[src/rtl/vm_pkg.sv]
// Shared vending-machine host definitions: command ops, FSM states, item count, coin values.
// change_sum() is only referenced when VM_HOST_CHANGE_SUM_EN is defined.
package vm_pkg;
  localparam int NUM_ITEMS = 6;

  localparam logic [1:0] OP_LOAD_PRICES = 2'd0;
  localparam logic [1:0] OP_COIN        = 2'd1;
  localparam logic [1:0] OP_BUY         = 2'd2;
  localparam logic [1:0] OP_REFUND      = 2'd3;

  typedef logic [2:0] state_t;
  localparam state_t S_IDLE    = 3'd0;
  localparam state_t S_PRICE   = 3'd1;
  localparam state_t S_COIN    = 3'd2;
  localparam state_t S_CMD     = 3'd3;
  localparam state_t S_WAIT    = 3'd4;
  localparam state_t S_COLLECT = 3'd5;
  localparam state_t S_RESP    = 3'd6;

  localparam logic [10:0] COIN_50 = 11'd50;
  localparam logic [10:0] COIN_20 = 11'd20;
  localparam logic [10:0] COIN_10 = 11'd10;
  localparam logic [10:0] COIN_5  = 11'd5;
  localparam logic [10:0] COIN_1  = 11'd1;

  // coins packs 4-bit counts: [3:0] 50s, [7:4] 20s, [11:8] 10s, [15:12] 5s, [19:16] 1s
  function automatic logic [10:0] change_sum(input logic [19:0] coins);
    return COIN_50 * {7'd0, coins[3:0]}   + COIN_20 * {7'd0, coins[7:4]} +
           COIN_10 * {7'd0, coins[11:8]}  + COIN_5  * {7'd0, coins[15:12]} +
           COIN_1  * {7'd0, coins[19:16]};
  endfunction
endpackage

[src/rtl/vm_host_if.sv]
// Host command, vending-machine command/response and host response signals of vm_host.
// slave = vm_host view, master = host/vending-machine environment view.
interface vm_host_if;
  logic        cmd_valid;
  logic        cmd_ready;
  logic [1:0]  cmd_op;
  logic [29:0] cmd_prices;
  logic [5:0]  cmd_coin;
  logic [2:0]  cmd_item;

  logic        in_price_valid;
  logic [4:0]  in_price;
  logic        in_coin_valid;
  logic [5:0]  in_coin;
  logic        in_refund_coin;
  logic [2:0]  in_buy_item;

  logic        out_valid;
  logic [3:0]  out_result;
  logic [5:0]  out_num;

  logic        rsp_valid;
  logic [3:0]  rsp_item;
  logic [19:0] rsp_coins;
  logic [35:0] rsp_nums;
  logic [10:0] rsp_change;
  logic        rsp_err;

  modport slave (
    input  cmd_valid, cmd_op, cmd_prices, cmd_coin, cmd_item,
    input  out_valid, out_result, out_num,
    output cmd_ready,
    output in_price_valid, in_price, in_coin_valid, in_coin, in_refund_coin, in_buy_item,
    output rsp_valid, rsp_item, rsp_coins, rsp_nums, rsp_change, rsp_err
  );

  modport master (
    output cmd_valid, cmd_op, cmd_prices, cmd_coin, cmd_item,
    output out_valid, out_result, out_num,
    input  cmd_ready,
    input  in_price_valid, in_price, in_coin_valid, in_coin, in_refund_coin, in_buy_item,
    input  rsp_valid, rsp_item, rsp_coins, rsp_nums, rsp_change, rsp_err
  );
endinterface

[src/rtl/vm_host_collect.sv]
// Vending-machine reply capture: timeout counter, beat counter and capture registers.
// cap_* present the registered captures merged with the beat arriving this cycle (no latency).
module vm_host_collect #(
  parameter int TIMEOUT = 16
) (
  input  logic        clk,
  input  logic        rst_n,
  input  logic        start,
  input  logic        in_wait,
  input  logic        in_coll,
  input  logic        out_valid,
  input  logic [3:0]  out_result,
  input  logic [5:0]  out_num,
  output logic        wait_hit,
  output logic        wait_tmo,
  output logic        coll_done,
  output logic        coll_drop,
  output logic [3:0]  cap_item,
  output logic [19:0] cap_coins,
  output logic [35:0] cap_nums
);
  import vm_pkg::*;

  localparam int TW = $clog2(TIMEOUT + 1);
  localparam logic [TW-1:0] TLAST = TW'(TIMEOUT - 1);

  logic [TW-1:0] tcnt;
  logic [2:0]    bcnt;
  logic [3:0]    item_q;
  logic [19:0]   coins_q;
  logic [35:0]   nums_q;
  logic          beat;

  assign beat      = in_coll && out_valid;
  assign wait_hit  = in_wait && out_valid;
  // tcnt is 1 on the first WAIT cycle, so it counts cycles since the buy/refund beat
  assign wait_tmo  = in_wait && !out_valid && (tcnt >= TLAST);
  assign coll_done = beat && (bcnt == 3'(NUM_ITEMS - 1));
  assign coll_drop = in_coll && !out_valid;

  always_comb begin
    cap_item  = item_q;
    cap_coins = coins_q;
    cap_nums  = nums_q;
    if (wait_hit) begin
      cap_item      = out_result;
      cap_nums[5:0] = out_num;
    end
    for (int k = 1; k < NUM_ITEMS; k++) begin
      if (beat && bcnt == 3'(k)) begin
        cap_coins[4*(k-1) +: 4] = out_result;
        cap_nums[6*k +: 6]      = out_num;
      end
    end
  end

  always_ff @(posedge clk or negedge rst_n) begin
    if (!rst_n) begin
      tcnt    <= '0;
      bcnt    <= '0;
      item_q  <= '0;
      coins_q <= '0;
      nums_q  <= '0;
    end else if (start) begin
      tcnt    <= TW'(1);
      bcnt    <= '0;
      item_q  <= '0;
      coins_q <= '0;
      nums_q  <= '0;
    end else begin
      item_q  <= cap_item;
      coins_q <= cap_coins;
      nums_q  <= cap_nums;
      if (in_wait) tcnt <= tcnt + 1'b1;
      if (wait_hit) bcnt <= 3'd1;
      else if (beat) bcnt <= bcnt + 3'd1;
    end
  end
endmodule

[src/rtl/vm_host.sv]
// vm_host: host command FSM driving a vending machine and returning its 6-beat reply; VM_HOST_CHANGE_SUM_EN adds rsp_change.
// Strobes 1 cycle after accept, rsp_valid 1 cycle after the last/failed beat; cmd_ready only while idle.
module vm_host #(
  parameter int TIMEOUT = 16
) (
  input logic      clk,
  input logic      rst_n,
  vm_host_if.slave bus
);
  import vm_pkg::*;

  state_t      state, state_nx;
  logic [29:0] prices_q;
  logic [2:0]  pidx;
  logic        accept;
  logic        wait_hit, wait_tmo, coll_done, coll_drop;
  logic [3:0]  cap_item;
  logic [19:0] cap_coins;
  logic [35:0] cap_nums;

  assign accept = bus.cmd_valid && bus.cmd_ready;

  vm_host_collect #(.TIMEOUT(TIMEOUT)) u_collect (
    .clk        (clk),
    .rst_n      (rst_n),
    .start      (state == S_CMD),
    .in_wait    (state == S_WAIT),
    .in_coll    (state == S_COLLECT),
    .out_valid  (bus.out_valid),
    .out_result (bus.out_result),
    .out_num    (bus.out_num),
    .wait_hit   (wait_hit),
    .wait_tmo   (wait_tmo),
    .coll_done  (coll_done),
    .coll_drop  (coll_drop),
    .cap_item   (cap_item),
    .cap_coins  (cap_coins),
    .cap_nums   (cap_nums)
  );

  always_comb begin
    state_nx = state;
    case (state)
      S_IDLE: begin
        if (accept) begin
          case (bus.cmd_op)
            OP_LOAD_PRICES: state_nx = S_PRICE;
            OP_COIN:        state_nx = S_COIN;
            default:        state_nx = S_CMD;
          endcase
        end
      end
      S_PRICE:   if (pidx == 3'(NUM_ITEMS - 1)) state_nx = S_IDLE;
      S_COIN:    state_nx = S_IDLE;
      S_CMD:     state_nx = S_WAIT;
      S_WAIT: begin
        if (wait_hit) state_nx = S_COLLECT;
        else if (wait_tmo) state_nx = S_RESP;
      end
      S_COLLECT: if (coll_done || coll_drop) state_nx = S_RESP;
      default:   state_nx = S_IDLE;
    endcase
  end

  always_ff @(posedge clk or negedge rst_n) begin
    if (!rst_n) begin
      state              <= S_IDLE;
      prices_q           <= '0;
      pidx               <= '0;
      bus.cmd_ready      <= 1'b0;
      bus.in_price_valid <= 1'b0;
      bus.in_price       <= '0;
      bus.in_coin_valid  <= 1'b0;
      bus.in_coin        <= '0;
      bus.in_refund_coin <= 1'b0;
      bus.in_buy_item    <= '0;
      bus.rsp_valid      <= 1'b0;
      bus.rsp_item       <= '0;
      bus.rsp_coins      <= '0;
      bus.rsp_nums       <= '0;
      bus.rsp_err        <= 1'b0;
    end else begin
      state              <= state_nx;
      bus.cmd_ready      <= (state_nx == S_IDLE);
      bus.in_price_valid <= 1'b0;
      bus.in_price       <= '0;
      bus.in_coin_valid  <= 1'b0;
      bus.in_coin        <= '0;
      bus.in_refund_coin <= 1'b0;
      bus.in_buy_item    <= '0;
      bus.rsp_valid      <= 1'b0;
      if (accept) begin
        prices_q <= bus.cmd_prices;
        pidx     <= '0;
        case (bus.cmd_op)
          OP_LOAD_PRICES: begin
            bus.in_price_valid <= 1'b1;
            bus.in_price       <= bus.cmd_prices[4:0];
          end
          OP_COIN: begin
            bus.in_coin_valid <= 1'b1;
            bus.in_coin       <= bus.cmd_coin;
          end
          OP_BUY:  bus.in_buy_item    <= bus.cmd_item;
          default: bus.in_refund_coin <= 1'b1;
        endcase
      end
      // prices_q shifts down one item per beat; [9:5] is always the next price
      if (state == S_PRICE && pidx != 3'(NUM_ITEMS - 1)) begin
        pidx               <= pidx + 3'd1;
        prices_q           <= {5'd0, prices_q[29:5]};
        bus.in_price_valid <= 1'b1;
        bus.in_price       <= prices_q[9:5];
      end
      if (state_nx == S_RESP) begin
        bus.rsp_valid <= 1'b1;
        bus.rsp_item  <= cap_item;
        bus.rsp_coins <= cap_coins;
        bus.rsp_nums  <= cap_nums;
        bus.rsp_err   <= wait_tmo | coll_drop;
      end
    end
  end

`ifdef VM_HOST_CHANGE_SUM_EN
  always_ff @(posedge clk or negedge rst_n) begin
    if (!rst_n) bus.rsp_change <= '0;
    else if (state_nx == S_RESP) bus.rsp_change <= change_sum(cap_coins);
  end
`else
  assign bus.rsp_change = '0;
`endif
endmodule

[src/flat_wrapper.sv]
// flat-port wrapper written by rule: the top's interface ports become plain ports
module vm_host_flat import vm_pkg::*;
#(
  parameter int TIMEOUT = 16
)
  (clk, rst_n, bus_cmd_valid, bus_cmd_op, bus_cmd_prices, bus_cmd_coin, bus_cmd_item, bus_out_valid, bus_out_result, bus_out_num, bus_cmd_ready, bus_in_price_valid, bus_in_price, bus_in_coin_valid, bus_in_coin, bus_in_refund_coin, bus_in_buy_item, bus_rsp_valid, bus_rsp_item, bus_rsp_coins, bus_rsp_nums, bus_rsp_change, bus_rsp_err);
  vm_host_if bus_i ();
  input logic clk;
  input logic rst_n;
  input wire logic [$bits(bus_i.cmd_valid)-1:0] bus_cmd_valid;
  input wire logic [$bits(bus_i.cmd_op)-1:0] bus_cmd_op;
  input wire logic [$bits(bus_i.cmd_prices)-1:0] bus_cmd_prices;
  input wire logic [$bits(bus_i.cmd_coin)-1:0] bus_cmd_coin;
  input wire logic [$bits(bus_i.cmd_item)-1:0] bus_cmd_item;
  input wire logic [$bits(bus_i.out_valid)-1:0] bus_out_valid;
  input wire logic [$bits(bus_i.out_result)-1:0] bus_out_result;
  input wire logic [$bits(bus_i.out_num)-1:0] bus_out_num;
  output wire logic [$bits(bus_i.cmd_ready)-1:0] bus_cmd_ready;
  output wire logic [$bits(bus_i.in_price_valid)-1:0] bus_in_price_valid;
  output wire logic [$bits(bus_i.in_price)-1:0] bus_in_price;
  output wire logic [$bits(bus_i.in_coin_valid)-1:0] bus_in_coin_valid;
  output wire logic [$bits(bus_i.in_coin)-1:0] bus_in_coin;
  output wire logic [$bits(bus_i.in_refund_coin)-1:0] bus_in_refund_coin;
  output wire logic [$bits(bus_i.in_buy_item)-1:0] bus_in_buy_item;
  output wire logic [$bits(bus_i.rsp_valid)-1:0] bus_rsp_valid;
  output wire logic [$bits(bus_i.rsp_item)-1:0] bus_rsp_item;
  output wire logic [$bits(bus_i.rsp_coins)-1:0] bus_rsp_coins;
  output wire logic [$bits(bus_i.rsp_nums)-1:0] bus_rsp_nums;
  output wire logic [$bits(bus_i.rsp_change)-1:0] bus_rsp_change;
  output wire logic [$bits(bus_i.rsp_err)-1:0] bus_rsp_err;
  assign bus_i.cmd_valid = bus_cmd_valid;
  assign bus_i.cmd_op = bus_cmd_op;
  assign bus_i.cmd_prices = bus_cmd_prices;
  assign bus_i.cmd_coin = bus_cmd_coin;
  assign bus_i.cmd_item = bus_cmd_item;
  assign bus_i.out_valid = bus_out_valid;
  assign bus_i.out_result = bus_out_result;
  assign bus_i.out_num = bus_out_num;
  assign bus_cmd_ready = bus_i.cmd_ready;
  assign bus_in_price_valid = bus_i.in_price_valid;
  assign bus_in_price = bus_i.in_price;
  assign bus_in_coin_valid = bus_i.in_coin_valid;
  assign bus_in_coin = bus_i.in_coin;
  assign bus_in_refund_coin = bus_i.in_refund_coin;
  assign bus_in_buy_item = bus_i.in_buy_item;
  assign bus_rsp_valid = bus_i.rsp_valid;
  assign bus_rsp_item = bus_i.rsp_item;
  assign bus_rsp_coins = bus_i.rsp_coins;
  assign bus_rsp_nums = bus_i.rsp_nums;
  assign bus_rsp_change = bus_i.rsp_change;
  assign bus_rsp_err = bus_i.rsp_err;
  vm_host #(.TIMEOUT(TIMEOUT)) u_core (.clk(clk), .rst_n(rst_n), .bus(bus_i));
endmodule
[config.mk]
export PLATFORM = asap7
export DESIGN_NAME = vm_host_flat
export DESIGN_NICKNAME = d
export VERILOG_FILES = /design/src/rtl/vm_pkg.sv /design/src/rtl/vm_host_if.sv /design/src/rtl/vm_host_collect.sv /design/src/rtl/vm_host.sv /design/src/flat_wrapper.sv
export SDC_FILE = /design/constraint.sdc
export NUM_CORES = 1
export LEC_CHECK = 0
export BUFFER_PORTS_ARGS = -buffer_cell BUFx3_ASAP7_75t_R
export CORE_UTILIZATION = 45
export CORNER = TC
export DETAILED_ROUTE_END_ITERATION = 8
export PLACE_DENSITY_LB_ADDON = 0.2
export SETUP_SLACK_MARGIN = 2.0
export SYNTH_ARGS = -nofsm -noshare
export SYNTH_HDL_FRONTEND = slang
export SYNTH_SLANG_ARGS = --single-unit
[constraint.sdc]
# times in ps, capacitances in fF
create_clock -name clk -period 520 [get_ports clk]
set_clock_uncertainty 15 [all_clocks]
set_input_delay 0 -clock clk [delete_from_list [all_inputs] [get_ports clk]]
set_output_delay 0 -clock clk [all_outputs]
set_load 1 [all_outputs]
[asap7_excerpts/config.mk]
# Some lines of asap7/config.mk
# A value set with ?= is a default, which the design's own settings replace.
export DONT_USE_CELLS          = *x1p*_ASAP7* *xp*_ASAP7*
export DONT_USE_CELLS          += SDF* ICG*
export PLACE_DENSITY ?= 0.60
export MIN_ROUTING_LAYER       ?= M2
export MIN_CLK_ROUTING_LAYER   ?= M4
export MAX_ROUTING_LAYER       ?= M7
[asap7_excerpts/tech.lef]
# Some lines of asap7/lef/asap7_tech_1x_201209.lef
LAYER M1
  TYPE ROUTING ;
  DIRECTION VERTICAL ;
  PITCH 0.036 ;
  WIDTH 0.018 ;
END M1
LAYER M2
  TYPE ROUTING ;
  DIRECTION HORIZONTAL ;
  WIDTH 0.018 ;
  PITCH 0.045 0.036 ;
END M2
LAYER M3
  TYPE ROUTING ;
  DIRECTION VERTICAL ;
  PITCH 0.036 ;
  WIDTH 0.018 ;
END M3
LAYER M4
  TYPE ROUTING ;
  DIRECTION HORIZONTAL ;
  PITCH 0.048 ;
  WIDTH 0.024 ;
END M4
LAYER M5
  TYPE ROUTING ;
  DIRECTION VERTICAL ;
  PITCH 0.048 ;
  WIDTH 0.024 ;
END M5
LAYER M6
  TYPE ROUTING ;
  DIRECTION HORIZONTAL ;
  PITCH 0.064 ;
  WIDTH 0.032 ;
END M6
LAYER M7
  TYPE ROUTING ;
  DIRECTION VERTICAL ;
  PITCH 0.064 ;
  WIDTH 0.032 ;
  TYPE ROUTING ;
  DIRECTION VERTICAL ;
END M7
# Some lines of asap7/lef/asap7sc7p5t_28_R_1x_220121a.lef
SITE asap7sc7p5t
  CLASS CORE ;
  SIZE 0.054 BY 0.270 ;
END asap7sc7p5t
[asap7_excerpts/setRC.tcl]
# Some lines of asap7/setRC.tcl
# kohm/um and fF/um, for estimates until the routed wires are extracted.
set_layer_rc -layer M2 -resistance 4.62311E-02 -capacitance 1.84542E-01
set_layer_rc -layer M3 -resistance 3.63251E-02 -capacitance 1.53955E-01
set_layer_rc -layer M4 -resistance 2.03083E-02 -capacitance 1.89434E-01
set_layer_rc -layer M5 -resistance 1.93005E-02 -capacitance 1.71593E-01
set_layer_rc -layer M6 -resistance 1.18619E-02 -capacitance 1.76146E-01
set_layer_rc -layer M7 -resistance 1.25311E-02 -capacitance 1.47030E-01
set_wire_rc -signal -resistance 3.23151E-02 -capacitance 1.73323E-01
set_wire_rc -clock -resistance 5.13971E-02 -capacitance 1.44549E-01
[asap7_excerpts/cells.lib]
/* Excerpt of the cell library that the flow read, with its values unchanged. It holds, for a
   selection of cell families, the type with the most total area after synthesis of the first run.
   It also covers part of the worst setup path after synthesis of the first run. Delay tables are
   given for some arcs of that path, cut to the rows and columns near its slews and loads. Where
   several tables fit an arc's edges, the slowest sets its delay; tables that set no delay on this
   path are left out. All files have the units and conditions of the first. Everything else is left
   out. */
/* asap7/lib/NLDM/asap7sc7p5t_AO_RVT_TT_nldm_211120.lib.gz */
library (asap7sc7p5t_AO_RVT_TT_nldm_211120) {
  delay_model : table_lookup;
  capacitive_load_unit (1,ff);
  leakage_power_unit : "1pW";
  time_unit : "1ps";
  voltage_unit : "1V";
  nom_temperature : 25;
  nom_voltage : 0.7;
  operating_conditions (PVT_0P7V_25C) {
    process : 1;
    temperature : 25;
    voltage : 0.7;
  }
  lu_table_template (delay_template_7x7_x1) {
    variable_1 : input_net_transition;
    variable_2 : total_output_net_capacitance;
  }
  cell (AO31x2_ASAP7_75t_R) {
    area : 0.23328;
    pin (Y) {
      direction : output;
      function : "(A1 * A2 * A3) + (B)";
      max_capacitance : 92.16;
      timing () {
        related_pin : "A1";
        timing_sense : positive_unate;
        timing_type : combinational;
        cell_rise (delay_template_7x7_x1) {
          index_1 ("10, 20");
          index_2 ("1.44, 2.88, 5.76");
          values ( \
            "21.9224, 25.5862, 31.947", \
            "24.92, 28.5798, 34.9319" \
          );
        }
      }
    }
    pin (A1) {
      direction : input;
      capacitance : 1.10756;
    }
    pin (A2) {
      direction : input;
      capacitance : 1.03094;
    }
    pin (A3) {
      direction : input;
      capacitance : 1.02065;
    }
    pin (B) {
      direction : input;
      capacitance : 0.911775;
    }
  }
  cell (AOI221x1_ASAP7_75t_R) {
    area : 0.20412;
    leakage_power () {
      value : 109.734;
    }
    pin (Y) {
      direction : output;
      function : "(!A1 * !B1 * !C) + (!A1 * !B2 * !C) + (!A2 * !B1 * !C) + (!A2 * !B2 * !C)";
      max_capacitance : 46.08;
    }
    pin (A1) {
      direction : input;
      capacitance : 0.882277;
    }
    pin (A2) {
      direction : input;
      capacitance : 0.835462;
    }
    pin (B1) {
      direction : input;
      capacitance : 0.88196;
    }
    pin (B2) {
      direction : input;
      capacitance : 0.841105;
    }
    pin (C) {
      direction : input;
      capacitance : 0.869254;
    }
  }
  cell (AOI22x1_ASAP7_75t_R) {
    area : 0.1458;
    pin (Y) {
      direction : output;
      function : "(!A1 * !B1) + (!A1 * !B2) + (!A2 * !B1) + (!A2 * !B2)";
      max_capacitance : 46.08;
      timing () {
        related_pin : "B2";
        timing_sense : negative_unate;
        timing_type : combinational;
        when : "(!A1 * !A2 * B1)";
        cell_fall (delay_template_7x7_x1) {
          index_1 ("10, 20, 40");
          index_2 ("2.88, 5.76");
          values ( \
            "17.2317, 25.504", \
            "20.5912, 28.6261", \
            "26.6011, 35.5801" \
          );
        }
      }
    }
    pin (A1) {
      direction : input;
      capacitance : 1.07125;
    }
    pin (A2) {
      direction : input;
      capacitance : 1.20547;
    }
    pin (B1) {
      direction : input;
      capacitance : 0.977455;
    }
    pin (B2) {
      direction : input;
      capacitance : 1.12135;
    }
  }
}
/* asap7/lib/NLDM/asap7sc7p5t_INVBUF_RVT_TT_nldm_220122.lib.gz */
library (asap7sc7p5t_INVBUF_RVT_TT_nldm_211120) {
  lu_table_template (delay_template_7x7_x1) {
    variable_1 : input_net_transition;
    variable_2 : total_output_net_capacitance;
  }
  cell (BUFx2_ASAP7_75t_R) {
    area : 0.0729;
    leakage_power () {
      value : 136.426;
    }
    pin (Y) {
      direction : output;
      function : "A";
      max_capacitance : 92.16;
      timing () {
        related_pin : "A";
        timing_sense : positive_unate;
        timing_type : combinational;
        cell_rise (delay_template_7x7_x1) {
          index_1 ("10, 20");
          index_2 ("1.44, 2.88, 5.76, 11.52");
          values ( \
            "18.9382, 22.2233, 28.3809, 39.8884", \
            "22.2077, 25.515, 31.5351, 43.0399" \
          );
        }
      }
    }
    pin (A) {
      direction : input;
      capacitance : 0.534279;
    }
  }
  cell (BUFx6f_ASAP7_75t_R) {
    area : 0.1458;
    pin (Y) {
      direction : output;
      function : "A";
      max_capacitance : 184.32;
      timing () {
        related_pin : "A";
        timing_sense : positive_unate;
        timing_type : combinational;
        cell_rise (delay_template_7x7_x1) {
          index_1 ("10, 20, 40");
          index_2 ("5.76, 11.52");
          values ( \
            "18.8364, 23.095", \
            "22.1322, 26.3731", \
            "27.1907, 31.4782" \
          );
        }
      }
    }
    pin (A) {
      direction : input;
      capacitance : 1.20287;
    }
  }
  cell (INVx1_ASAP7_75t_R) {
    area : 0.04374;
    leakage_power () {
      value : 51.1588;
    }
    pin (Y) {
      direction : output;
      function : "!A";
      max_capacitance : 46.08;
    }
    pin (A) {
      direction : input;
      capacitance : 0.619928;
    }
  }
  cell (INVx2_ASAP7_75t_R) {
    area : 0.05832;
    pin (Y) {
      direction : output;
      function : "!A";
      max_capacitance : 92.16;
      timing () {
        related_pin : "A";
        timing_sense : negative_unate;
        timing_type : combinational;
        cell_rise (delay_template_7x7_x1) {
          index_1 ("20, 40");
          index_2 ("2.88, 5.76, 11.52");
          values ( \
            "14.8192, 20.7805, 32.1129", \
            "20.0835, 27.8112, 39.6002" \
          );
        }
      }
    }
    pin (A) {
      direction : input;
      capacitance : 1.19281;
    }
  }
}
/* asap7/lib/NLDM/asap7sc7p5t_SEQ_RVT_TT_nldm_220123.lib */
library (asap7sc7p5t_SEQ_RVT_TT_nldm_220123) {
  lu_table_template (delay_template_7x7) {
    variable_1 : input_net_transition;
    variable_2 : total_output_net_capacitance;
  }
  cell (DFFASRHQNx1_ASAP7_75t_R) {
    area : 0.37908;
    leakage_power () {
      value : 288.555;
    }
    pin (QN) {
      direction : output;
      function : "IQN";
      max_capacitance : 46.08;
      timing () {
        related_pin : "CLK";
        timing_sense : non_unate;
        timing_type : rising_edge;
        cell_fall (delay_template_7x7) {
          index_1 ("5, 10, 20");
          index_2 ("1.44, 2.88");
          values ( \
            "58.133, 67.2161", \
            "59.8579, 68.9454", \
            "63.2169, 72.3062" \
          );
        }
      }
    }
    pin (CLK) {
      direction : input;
      capacitance : 0.462899;
    }
    pin (D) {
      direction : input;
      capacitance : 0.561679;
    }
    pin (RESETN) {
      direction : input;
      capacitance : 0.73979;
    }
    pin (SETN) {
      direction : input;
      capacitance : 1.07945;
    }
    ff (IQN,IQNN) {
      clear : "!SETN";
      clocked_on : "CLK";
      next_state : "!D";
      preset : "!RESETN";
    }
  }
}
/* asap7/lib/NLDM/asap7sc7p5t_SIMPLE_RVT_TT_nldm_211120.lib.gz */
library (asap7sc7p5t_SIMPLE_RVT_TT_nldm_211120) {
  lu_table_template (delay_template_7x7_x1) {
    variable_1 : input_net_transition;
    variable_2 : total_output_net_capacitance;
  }
  cell (AND3x1_ASAP7_75t_R) {
    area : 0.08748;
    leakage_power () {
      value : 100.76;
    }
    pin (Y) {
      direction : output;
      function : "(A * B * C)";
      max_capacitance : 46.08;
      timing () {
        related_pin : "C";
        timing_sense : positive_unate;
        timing_type : combinational;
        cell_rise (delay_template_7x7_x1) {
          index_1 ("40, 80");
          index_2 ("0.72, 1.44");
          values ( \
            "28.9377, 32.7618", \
            "33.3822, 37.2865" \
          );
        }
      }
    }
    pin (A) {
      direction : input;
      capacitance : 0.589755;
    }
    pin (B) {
      direction : input;
      capacitance : 0.553015;
    }
    pin (C) {
      direction : input;
      capacitance : 0.55229;
    }
  }
}
== Word level (Yosys, flattened, before mapping) ==
Cells that the tools add are included.
Storage, ports and cells
  register bits: 184
  bits of input ports: 55
  output and inout bits: 91
Operators by class
  add/sub/neg operators: 3
  $lt $le $gt $ge: 1
  equal/unequal tests: 14
  multiplexer cells: 46
  bitwise operators: 1
  reductions and logical operators: 21
Operators by type and width (count)
  $mux 30: 2
  $mux 6: 8
  $mux 3: 12
  $mux 36: 1
  $mux 4: 7
  $mux 5: 5
  $mux 20: 1
  $eq 3x3->1 const B: 6
  $pmux 3 s5: 1
  $logic_and 1x1->1: 12
  $eq 3x2->1 const B: 3
  $mux 1: 8
  $add 3x1->3 const B: 2
  $eq 3x1->1 const B: 2
  $logic_not 3->1: 2
  $add 5x1->5 const B: 1
  $ge 5x4->1 const B: 1
  $pmux 2 s2: 1
  $reduce_bool 2->1: 2
  $ne 3x3->1 const B: 1
  $reduce_bool 3->1: 1
  $reduce_or 3->1: 1
  $eq 2x1->1 const B: 1
  $eq 2x2->1 const B: 1
  other kinds (4): 4

== Longest topological paths before layout ==
Gate-level depths: netlist of the first run.
  word-level depth: 8
  depth in mapped cells: 9

== Modules after synthesis ==
From an unflattened synthesis of the first run, not the netlist that was laid out.
Second synthesis, totals
  cells, all modules: 934
  area, all modules: 133.261 sq um
Modules (own cells, without submodules)
  vm_host: times used 1, cells each 544, area an instance 77.187 sq um, sequential area each 42.078 sq um
  vm_host_collect: times used 1, cells each 390, area an instance 56.075 sq um, sequential area each 25.777 sq um

== Worst setup path after synthesis of the first run ==
OpenSTA, ideal clock, no wires.
  kind: reg-to-reg
  start: register u_core.state[2]
  end: register, netlist name u_core.bus.rsp_coins[13]
  arrival: 264.2 ps
  data required time: 485.8 ps
  path slack: 221.6 ps
  stages on the path, launching flop included: 9
  buffers on the path: 3
  period minus slack after synthesis: 298.4 ps
  cell sequence: DFFASRHQNx1 -> INVx1 -> AND3x1 -> BUFx2 -> AOI22x1 -> INVx2 -> BUFx6f -> BUFx12f -> AO31x2
Between the ends
  longest elaborated chain between the ends: 7
  elaborated cells between the ends (all ways): 21
  classes of those cells: 5 x eq/ne; 7 x mux; 9 x reduce/logical
Ends and longest elaborated chain
  start, declared: line vm_host.sv:12  | state_t state, state_nx;
  start signal, assigned: line vm_host.sv:83  | state <= state_nx;
  $eq 3x3->1 (on tied branches): line vm_host.sv:27, vm_host.sv:43, vm_host.sv:28
  $logic_and 1x1->1 (on tied branches): line vm_host_collect.sv:37, vm_host_collect.sv:34
  $logic_and 1x1->1 (on tied branches): line vm_host_collect.sv:37, vm_host_collect.sv:38
  $mux 3 / $logic_or 1x1->1 (equally long branches): line vm_host.sv:58, vm_host.sv:60
  $mux 3 (on tied branches): line vm_host.sv:57, vm_host.sv:60
  $pmux 3 s5: line vm_host.sv:43  | case (state)
  $eq 3x3->1: line vm_host.sv:115  | if (state_nx == S_RESP) begin
Parallel ways exist; a longest one is shown, timed or not.
A chain may end at the register's enable or synchronous reset.

== Final worst setup path of the first run ==
  start: register u_core.state[2]
  end: register, netlist name u_core.bus.rsp_nums[14]
Between the ends
  longest elaborated chain between the ends: 7
  elaborated cells between the ends (all ways): 21
  classes of those cells: 5 x eq/ne; 7 x mux; 9 x reduce/logical
Ends and longest elaborated chain (line)
  $eq 3x3->1 (on tied branches): vm_host.sv:27, vm_host.sv:43, vm_host.sv:28
  $logic_and 1x1->1 (on tied branches): vm_host_collect.sv:37, vm_host_collect.sv:34
  $logic_and 1x1->1 (on tied branches): vm_host_collect.sv:37, vm_host_collect.sv:38
  $mux 3 / $logic_or 1x1->1 (equally long branches): vm_host.sv:58, vm_host.sv:60
  $mux 3 (on tied branches): vm_host.sv:57, vm_host.sv:60
  $pmux 3 s5: vm_host.sv:43
  $eq 3x3->1: vm_host.sv:115
Parallel ways exist; a longest one is shown, timed or not.

== Cells and area after synthesis of the first run, for the excerpt's cell types ==
Cells by type
  DFFASRHQNx1: count 179, total area 67.855 sq um
  AOI221x1: count 47, total area 9.594 sq um
  AO31x2: count 39, total area 9.098 sq um
  INVx1: count 145, total area 6.342 sq um
  BUFx2: count 86, total area 6.269 sq um
  AND3x1: count 65, total area 5.686 sq um
  AOI22x1: count 1, total area 0.146 sq um
  BUFx6f: count 1, total area 0.146 sq um
  INVx2: count 2, total area 0.117 sq um
  other types (27): count 344, total area 34.992 sq um
  total: count 909, total area 140.245 sq um

== Worst setup path after synthesis of the first run, arc by arc ==
OpenSTA, ideal clock, no wires.
Launch
  kind: reg-to-reg
  launch clock arrival: 0.0 ps
Arc by arc
  DFFASRHQNx1: timing arc CLK to QN, edge in and out rise to fall, input slew 0.0 ps, output load 2.69 fF, arc delay 64.3 ps, output arrival 64.3 ps
  INVx1: timing arc A to Y, edge in and out fall to rise, input slew 36.8 ps, output load 4.35 fF, arc delay 33.1 ps, output arrival 97.3 ps
  AND3x1: timing arc C to Y, edge in and out rise to rise, input slew 44.6 ps, output load 0.53 fF, arc delay 28.5 ps, output arrival 125.8 ps
  BUFx2: timing arc A to Y, edge in and out rise to rise, input slew 11.9 ps, output load 4.31 fF, arc delay 25.9 ps, output arrival 151.7 ps
  AOI22x1: timing arc B2 to Y, edge in and out rise to fall, input slew 22.8 ps, output load 4.04 fF, arc delay 24.7 ps, output arrival 176.4 ps
  INVx2: timing arc A to Y, edge in and out fall to rise, input slew 39.3 ps, output load 3.47 fF, arc delay 21.4 ps, output arrival 197.9 ps
  BUFx6f: timing arc A to Y, edge in and out rise to rise, input slew 24.8 ps, output load 7.35 fF, arc delay 24.5 ps, output arrival 222.4 ps
  BUFx12f: timing arc A to Y, edge in and out rise to rise, input slew 15.4 ps, output load 10.95 fF, arc delay 21.0 ps, output arrival 243.4 ps
  AO31x2: timing arc A1 to Y, edge in and out rise to rise, input slew 13.6 ps, output load 0.56 fF, arc delay 20.8 ps, output arrival 264.2 ps
End of the path
  arrival: 264.2 ps
  data required time: 485.8 ps
  path slack: 221.6 ps

==> results of run 1 <==
cell families (layout without fill, tap and decap cells):
family / after synthesis / count (layout)
simple gates: 220 / 220
flops: 179 / 179
buf+inv: 244 / 585
xor+xnor: 3 / 3
other cells: 2 / 190
compound gates: 261 / 261
where the power goes:
part	internal (mW)	switching (mW)	leakage, nW
sequential	0.604	0.0997	28.4
combinational	0.476	0.483	89.7
clock	0.165	0.150	6.67
flip-flops by register name, indices dropped and copies added (netlist names):
register	cells
u_core.bus.rsp_err	1
u_core.bus.in_coin	6
u_core.bus.rsp_coins	20
u_core.u_collect.item_q	4
u_core.u_collect.coins_q	20
u_core.bus.rsp_nums	36
u_core.bus.in_price	5
u_core.u_collect.nums_q	36
u_core.prices_q	25
u_core.bus.in_refund_coin	1
u_core.bus.in_price_valid	1
u_core.u_collect.bcnt	3
u_core.pidx	3
u_core.bus.rsp_item	4
u_core.bus.in_coin_valid	1
u_core.bus.cmd_ready	1
u_core.u_collect.tcnt	5
u_core.state	3
u_core.bus.in_buy_item	3
u_core.bus.rsp_valid	1
layer usage:
metal	vias to the layer above	share of wire (%)
M1	4017	-
M2	6021	36
M3	738	50
M4	124	10
M5	2	3.6
M6	2	0
M7	-	0.061
metrics by stage:
| step | hold slack (ps) | worst slack (ps) |
|---|---|---|
| 3_3_place_gp | 4.25 | 118 |
| 2_1_floorplan | -36.2 | 222 |
| 6_report | 5.54 | 107 |
| 4_1_cts | 0.653 | 110 |
| 3_5_place_dp | 4.30 | 117 |
| 5_1_grt | 0.612 | 94.0 |
layout make-up:
class                           count  area share (%)
Clock buffer                       22            2.24
Tap cell                          130            2.08
Inverter                          148            3.59
Clock inverter                      8           0.353
Sequential cell                   179            37.3
Tie cell                          190            4.57
Multi-Input combinational cell    484            32.1
Timing Repair Buffer              407            17.8
worst paths after layout:
check,startpoint,end,cells past startpoint
worst max-delay path,u_core.state[2]$_DFF_PN0_,u_core.bus.rsp_nums[14]$_DFFE_PN0P_,6
worst min-delay path,bus_out_num[5],u_core.u_collect.nums_q[17]$_DFF_PN0_,6
worst max register to register,u_core.state[2]$_DFF_PN0_,u_core.bus.rsp_nums[14]$_DFFE_PN0P_,6
worst min register to register,u_core.u_collect.nums_q[33]$_DFF_PN0_,u_core.bus.rsp_nums[33]$_DFFE_PN0P_,2
max in group asynchronous,rst_n,u_core.bus.rsp_nums[4]$_DFFE_PN0P_,8
min in group asynchronous,rst_n,u_core.u_collect.nums_q[15]$_DFF_PN0_,8
layout by cell type, fill, tap and decap left out, drive strengths merged, types with 2 or more instances in the layout:
| cell type | netlist | layout |
|---|---|---|
| AO32 | 5 | 5 |
| OA211 | 8 | 8 |
| TIEHI | 1 | 179 |
| AND2 | 24 | 24 |
| AO221 | 15 | 15 |
| AO21 | 65 | 65 |
| NOR2 | 11 | 11 |
| AOI21 | 8 | 8 |
| TIELO | 1 | 11 |
| OR3 | 54 | 54 |
| AOI221 | 47 | 47 |
| AND3 | 65 | 65 |
| OAI21 | 39 | 39 |
| OR2 | 4 | 4 |
| NAND2 | 10 | 10 |
| DFFASRHQN | 179 | 179 |
| AND5 | 10 | 10 |
| OR5 | 4 | 4 |
| AND4 | 18 | 18 |
| OR4 | 18 | 18 |
| XNOR2 | 2 | 2 |
| AO31 | 39 | 39 |
| OA21 | 31 | 31 |
| OA31 | 3 | 3 |
| INV | 148 | 156 |
| BUF | 96 | 429 |
worst max-delay path, stage by stage, from the launching register on:
cell	delay, ps
DFFASRHQNx1	56
BUFx3	31
INVx1	55
AND2x2	40
BUFx3	93
AO221x1	65
OA31x2	29
==> flow_metrics.env, run 1 <==
export IMPL_rows=65
export IMPL_synthAdderAreaFrac_pct=0
export IMPL_cts_setup_buffers=0
export IMPL_stdcell_area_um2=182
export IMPL_fin_total_pwr_mw=1.98
export IMPL_start_util_pct=45.4
export IMPL_final_util_pct=58.9
export IMPL_core_area_um2=309
export IMPL_nets=1482
export IMPL_period_minus_slack_ps=413
export IMPL_busiest_layer="M2"
export IMPL_synthArstFlopShare_pct=100
export IMPL_synth_main_ff_cell="DFFASRHQNx1"
export IMPL_yosys_area_top_type_share_pct=48.4
export IMPL_yosysTopAreaCell="DFFASRHQNx1"
export IMPL_drtAntennaViolNets=0
export IMPL_worst_r2r_setup_slack_ps=107
export IMPL_grt_use_total_pct=10.5
export IMPL_cp_data_arrival_time_ps=467
export IMPL_drtIter0Drc=293
export IMPL_clkTransAtPathRegs_ps=19
export IMPL_route_detailed_drc=0
export IMPL_portBuffers=134
export IMPL_drt_first_pass_iters=5
export IMPL_ys_warn_count=1
export IMPL_synth_simple_area_share_pct=14.5
export IMPL_hold_buffers=255
export IMPL_dieHeight_um=19.7
export IMPL_regArea_um2=67.9
export IMPL_setup_viol=0
export IMPL_grt_pass1_wl_um=5180
export IMPL_grt_util_m2_pct=24.2
export IMPL_ys_types=36
export IMPL_wl_um=3290
export IMPL_min_period_over_period_pct=79.4
export IMPL_wl_m4_um=335
export IMPL_fin_cells=1568
export IMPL_relSlewSlack_pct=15.1
export IMPL_vdd_drop_max_mv=3.52
export IMPL_synth_xor_xnor_area_share_pct=0.343
export IMPL_min_path_type="in2reg"
export IMPL_maxCapViolations=0
export IMPL_fmax_mhz=2420
export IMPL_diodes=0
export IMPL_syn_inst=909
export IMPL_synthTopCellsByCount="DFFASRHQNx1, INVx1, BUFx2"
export IMPL_drive_gt1_share_pct=38.4
export IMPL_grt_use_m4_pct=2.76
export IMPL_critPathMaxFanout=63
export IMPL_startpoint_type="flip-flop"
export IMPL_wirelength_m2_um=1190
export IMPL_crit_required_ps=574
export IMPL_ys_seq_elements=179
export IMPL_syn_area_per_cell_um2=0.154
export IMPL_m3_wirelength_um=1640
export IMPL_yosysSeqAreaShare_pct=48.4
export IMPL_total_leakage_power_nw=125
export IMPL_clk_latency_ps=89
export IMPL_fillers=1610
export IMPL_cts_root_buf="BUFx4"
export IMPL_grt_max_degree=122
export IMPL_powerDensity_nw_per_um2=10900
export IMPL_post_dp_cell_area_um2=158
export IMPL_grt_pass1_vias=10100
export IMPL_htree_levels=4
export IMPL_grt_m3_usage_pct=21.2
export IMPL_slew_violations=0
export IMPL_die_w_um=19.7
export IMPL_synth_comb_area_leader="compound AO/OA/AOI/OAI gates"
export IMPL_status="finished, final reports clean"
export IMPL_multi_input_area_um2=58.3
export IMPL_gp_congestion=0.555
export IMPL_worstSetupEndpointType="flip-flop"
export IMPL_cts_tree="built"
export IMPL_rsz0062_at_grt="false"
export IMPL_crit_type="reg2reg"
export IMPL_hpwl_um=1940
export IMPL_yosysMostFrequentCell="DFFASRHQNx1"
export IMPL_cts_inserted_buffers=17
export IMPL_area_growth_pct=29.8
export IMPL_synth_area_leaders="DFFASRHQNx1, AOI221x1, AO31x2"
export IMPL_syn_cell_area_um2=140
export IMPL_dp_cells=1282
export IMPL_io_pins=146
export IMPL_gr_total_overflow=0
export IMPL_vias=10900
export IMPL_routedWlPerCell_um=2.10
export IMPL_synth_compound_area_share_pct=26.8
export IMPL_dieArea_um2=386
export IMPL_worstMarginPinSlew_ps=272
export IMPL_fin_tns_setup_ps=0
export IMPL_clk_path_buf_depth=2
export IMPL_clkSinkCount=179
export IMPL_hold_violations=0
export IMPL_avgViaCountPerCell=6.95
Note: power is estimated with default switching activity, not from simulation.
==> run 2: changes to the inputs <==
==> constraint.sdc (replaced) <==
# times in ps, capacitances in fF
create_clock -name clk -period 330 [get_ports clk]
set_clock_uncertainty 15 [all_clocks]
set_input_delay 0 -clock clk [delete_from_list [all_inputs] [get_ports clk]]
set_output_delay 0 -clock clk [all_outputs]
set_load 1 [all_outputs]
==> run 2 against run 1 <==
Net effect: final cell count rose by 1.8%; largest power group unchanged; worst hold slack hardly changed; via count up 2.6%; combinational power up 63%; global-route usage grew 0.18 points; non-clock buffer count rose by 27; first-iteration DRC count is 4.4% higher; maximum frequency rose by 31%; critical path type unchanged; die area stayed put; largest cell class unchanged; clock power rose by 70%.
==> flow_metrics.env, run 2 (synthesis results as in run 1) <==
export IMPL_status="finished, final reports clean"
export IMPL_clkTransAtPathRegs_ps=20
export IMPL_cts_tree="built"
export IMPL_layout_commonest_cell="BUFx2"
export IMPL_gr_total_overflow=0
export IMPL_setup_viol=0
export IMPL_vdd_drop_max_mv=7.56
export IMPL_start_util_pct=45.4
export IMPL_die_w_um=19.7
export IMPL_dieArea_um2=386
export IMPL_fillers=1588
export IMPL_drtAntennaViolNets=0
export IMPL_avgViaCountPerCell=7.00
export IMPL_grt_max_degree=72
export IMPL_drt_first_pass_iters=4
export IMPL_rsz0062_at_grt="false"
export IMPL_gp_congestion=0.562
export IMPL_post_dp_cell_area_um2=161
export IMPL_crit_type="reg2reg"
export IMPL_portBuffers=134
export IMPL_hpwl_um=2040
export IMPL_htree_levels=4
export IMPL_fin_total_pwr_mw=3.20
export IMPL_r2r_cells=5
export IMPL_hold_depth=6
export IMPL_drive_gt1_share_pct=39.6
export IMPL_maxCapViolations=0
export IMPL_grt_pass1_wl_um=5250
export IMPL_route_detailed_drc=0
export IMPL_hold_violations=0
export IMPL_grt_use_total_pct=10.7
export IMPL_core_area_um2=309
export IMPL_slew_violations=0
export IMPL_worstMarginPinSlew_ps=167
export IMPL_grt_pass1_vias=10200
export IMPL_io_pins=146
export IMPL_clkSinkCount=179
export IMPL_powerDensity_nw_per_um2=17200
export IMPL_min_path_type="in2reg"
export IMPL_stdcell_area_um2=186
export IMPL_total_leakage_power_nw=130
export IMPL_area_growth_pct=32.4
export IMPL_critPathMaxFanout=45
export IMPL_vias=11200
export IMPL_nets=1509
export IMPL_worstSetupEndpointType="flip-flop"
export IMPL_clk_latency_ps=87
export IMPL_period_minus_slack_ps=315
export IMPL_drtIter0Drc=306
export IMPL_rows=65
export IMPL_min_period_over_period_pct=95.4
export IMPL_routedWlPerCell_um=2.10
export IMPL_cts_inserted_buffers=17
export IMPL_holdWs_ps=5.53
export IMPL_crit_required_ps=383
export IMPL_dieHeight_um=19.7
export IMPL_wl_um=3350
export IMPL_fin_tns_setup_ps=0
export IMPL_layout_common_cells="BUFx2, DFFASRHQNx1, TIEHIx1"
export IMPL_clk_path_buf_depth=2
export IMPL_cp_data_arrival_time_ps=368
export IMPL_relSlewSlack_pct=47.8
export IMPL_cts_root_buf="BUFx4"
export IMPL_startpoint_type="flip-flop"
export IMPL_reg_top3="u_core.bus.rsp_nums: 36 flops, u_core.u_collect.nums_q: 36 flops, u_core.prices_q: 25 flops"
export IMPL_fmax_mhz=3180
export IMPL_diodes=0
-- run 2: cell types whose count changed in the layout (fill, tap and decap cells not counted), sizes merged --
cell,before,now
BUF,429,453
CKINVDC,0,3
INV,156,158
-- run 2: worst max-delay path: stages, from the launching register on --
cell         delay (ps)
DFFASRHQNx1          79
INVx1                42
AND2x2               36
BUFx6f               42
AO221x1              47
OA31x2               28
-- run 2: path summary, 6_finish.rpt --
path,startpoint,to,slack [ps]
hold / removal,bus_out_num[5],u_core.bus.rsp_nums[35]$_DFFE_PN0P_,6
min in group asynchronous,rst_n,u_core.bus.rsp_nums[26]$_DFFE_PN0P_,16
setup reg to reg,u_core.state[2]$_DFF_PN0_,u_core.bus.rsp_nums[14]$_DFFE_PN0P_,15
setup / recovery,u_core.state[2]$_DFF_PN0_,u_core.bus.rsp_nums[14]$_DFFE_PN0P_,15
max in group asynchronous,rst_n,u_core.bus.rsp_item[1]$_DFFE_PN0P_,213
hold reg to reg,u_core.u_collect.nums_q[2]$_DFF_PN0_,u_core.bus.rsp_nums[2]$_DFFE_PN0P_,53
-- run 2: per-stage QoR --
stage          setup WS (ps)  utilization (%)  std cells
2_1_floorplan           31.6                -       1097
3_3_place_gp            23.0             52.0       1305
3_5_place_dp            20.4             52.0       1305
4_1_cts                 12.7             60.0       1594
5_1_grt                 5.51             60.1       1597
6_report                15.3             60.1       1597
-- run 2: per-layer routing --
layer | up-vias | global-route usage (%) | share of wire (%) | routed length, um
M1 | 4073 | - | - | -
M2 | 6231 | 25.0 | 36 | 1210
M3 | 771 | 21.9 | 50 | 1690
M4 | 109 | 2.44 | 11 | 353
M5 | 0 | 2.68 | 3.1 | 103
M6 | 0 | 0 | 0 | 0
M7 | - | 0 | 0 | 0
-- run 2: area by class of cell --
cell class	instances	area, um2	share of cell area [%]
Sequential cell	179	67.9	36.5
Multi-Input combinational cell	484	58.3	31.4
Timing Repair Buffer	434	35.1	18.9
Tie cell	190	8.31	4.48
Inverter	148	6.53	3.52
Tap cell	130	3.79	2.04
Clock buffer	19	3.78	2.03
Clock inverter	13	2.03	1.09
-- run 2: timing repair --
action,CTS,global route
setup endpoints to repair,0,5
setup buffers,0,3
endpoints found under the hold margin,349,0
hold buffers,257,0
-- run 2: where the power goes --
part           internal [mW]  switching, mW
registers              0.950          0.150
logic                  0.786          0.778
clock network          0.262          0.274
==> run 3: changes to the inputs <==
--- a/config.mk
+++ b/config.mk
@@ -9,6 +9,7 @@
 export CORE_UTILIZATION = 45
 export CORNER = TC
 export DETAILED_ROUTE_END_ITERATION = 8
+export HOLD_SLACK_MARGIN = 10.0
 export PLACE_DENSITY_LB_ADDON = 0.2
 export SETUP_SLACK_MARGIN = 2.0
 export SYNTH_ARGS = -nofsm -noshare
==> run 3 against run 2 <==
Net effect: sequential share of layout area is 0.53 points lower; sequential cell count stayed put; worst setup slack worse by 1.1 ps; worst hold slack better by 7.5 ps; wire length is 1.1% higher; sequential power hardly changed; final cell count is 2.2% higher; combinational power is 4% higher; utilization is 0.88 points higher; global-route usage hardly changed; clock power hardly changed; critical endpoint is now u_core.state[1]$_DFF_PN0_; highest routed layer unchanged.
==> flow_metrics.env, run 3 (synthesis results as in run 1) <==
export IMPL_worstSetupEndpointType="flip-flop"
export IMPL_gp_congestion=0.562
export IMPL_cp_data_arrival_time_ps=368
export IMPL_setup_viol=0
export IMPL_clk_latency_ps=88
export IMPL_io_pins=146
export IMPL_drtIter0Drc=290
export IMPL_min_path_type="in2async"
export IMPL_fin_ws_ps=14.2
export IMPL_dieHeight_um=19.7
export IMPL_hpwl_um=2040
export IMPL_grt_pass1_vias=10300
export IMPL_start_util_pct=45.4
export IMPL_crit_required_ps=382
export IMPL_grt_pass1_wl_um=5260
export IMPL_portBuffers=134
export IMPL_slew_violations=0
export IMPL_hold_violations=0
export IMPL_avgViaCountPerCell=6.93
export IMPL_area_growth_pct=34.3
export IMPL_dieArea_um2=386
export IMPL_core_area_um2=309
export IMPL_drtAntennaViolNets=0
export IMPL_grt_max_degree=75
export IMPL_fin_total_pwr_mw=3.27
export IMPL_grt_use_total_pct=10.7
export IMPL_relSlewSlack_pct=28.9
export IMPL_wl_um=3380
export IMPL_post_dp_cell_area_um2=161
export IMPL_fin_cells=1632
export IMPL_cts_root_buf="BUFx4"
export IMPL_cts_tree="built"
export IMPL_dp_slack_ps=20.4
export IMPL_m3_wirelength_um=1700
export IMPL_layout_commonest_cell="BUFx2"
export IMPL_layout_common_cells="BUFx2, DFFASRHQNx1, TIEHIx1"
export IMPL_fillers=1567
export IMPL_period_minus_slack_ps=316
export IMPL_wirelength_m2_um=1210
export IMPL_fin_tns_setup_ps=0
export IMPL_diodes=0
export IMPL_fmax_mhz=3170
export IMPL_powerDensity_nw_per_um2=17400
export IMPL_htree_levels=4
export IMPL_status="finished, final reports clean"
export IMPL_stdcell_area_um2=188
export IMPL_clk_path_buf_depth=2
export IMPL_reg_top3="u_core.bus.rsp_nums: 36 flops, u_core.u_collect.nums_q: 36 flops, u_core.prices_q: 25 flops"
export IMPL_crit_type="reg2reg"
export IMPL_holdWs_ps=13.0
export IMPL_clkTransAtPathRegs_ps=20
export IMPL_drt_first_pass_iters=4
export IMPL_rsz0062_at_grt="true"
export IMPL_route_detailed_drc=0
export IMPL_rows=65
export IMPL_critPathMaxFanout=24
export IMPL_vias=11300
export IMPL_total_leakage_power_nw=133
export IMPL_vdd_drop_max_mv=7.58
export IMPL_startpoint_type="flip-flop"
export IMPL_clkSinkCount=179
export IMPL_wl_m4_um=350
export IMPL_maxCapViolations=0
export IMPL_die_w_um=19.7
export IMPL_routedWlPerCell_um=2.07
export IMPL_cts_inserted_buffers=17
export IMPL_gr_total_overflow=0
export IMPL_worstMarginPinSlew_ps=227
export IMPL_final_util_pct=61.0
export IMPL_dp_cells=1305
export IMPL_nets=1544
export IMPL_min_period_over_period_pct=95.7
export IMPL_drive_gt1_share_pct=41.0
-- run 3: worst max-delay path: stages (launching register included) --
cell and delay (ps):
DFFASRHQNx1 79, INVx1 41, AND3x1 42, AOI22x1 21, INVx2 15, BUFx6f 36, AO21x1 25, BUFx2 18
-- run 3: timing repair --
item,CTS,global route
endpoints found under the hold margin,351,9
hold buffers,270,22
endpoints found under the setup margin,0,14
setup buffers,0,3
-- run 3: power breakdown --
group          switching, mW  total, mW  internal (mW)
Sequential             0.151       1.10          0.950
Clock                  0.273      0.536          0.262
Combinational          0.796       1.63          0.836
Total                   1.22       3.27           2.05
-- run 3: worst paths after layout --
| kind | startpoint | endpoint | slack (ps) | cells after the start |
|---|---|---|---|---|
| min in group clk | bus_out_result[1] | u_core.u_collect.coins_q[17]$_DFF_PN0_ | 15 | 6 |
| setup reg to reg | u_core.state[2]$_DFF_PN0_ | u_core.state[1]$_DFF_PN0_ | 14 | 7 |
| hold reg to reg | u_core.u_collect.nums_q[2]$_DFF_PN0_ | u_core.bus.rsp_nums[2]$_DFFE_PN0P_ | 53 | 2 |
| max in group asynchronous | rst_n | u_core.state[2]$_DFF_PN0_ | 190 | 8 |
| setup / recovery | u_core.state[2]$_DFF_PN0_ | u_core.state[1]$_DFF_PN0_ | 14 | 7 |
| hold / removal | rst_n | u_core.u_collect.nums_q[15]$_DFF_PN0_ | 13 | 8 |
-- run 3: layer usage --
layer | GRT usage [%] | part of all wire, % | up-vias
M5 | 3.12 | 3.6 | 0
M7 | 0 | 0 | -
M6 | 0 | 0 | 0
M4 | 2.59 | 10 | 127
M3 | 21.8 | 50 | 770
M1 | - | - | 4143
M2 | 24.9 | 36 | 6263
-- run 3: final cells by class --
class / instances / area [um2] / share of cell area, %
timing repair buffer: 469 / 37.8 / 20.0
multi-input combinational: 484 / 58.3 / 31.0
inverter: 148 / 6.53 / 3.47
clock inverter: 13 / 2.03 / 1.08
tie: 190 / 8.31 / 4.41
clock buffer: 19 / 3.78 / 2.00
tap: 130 / 3.79 / 2.01
sequential: 179 / 67.9 / 36.0
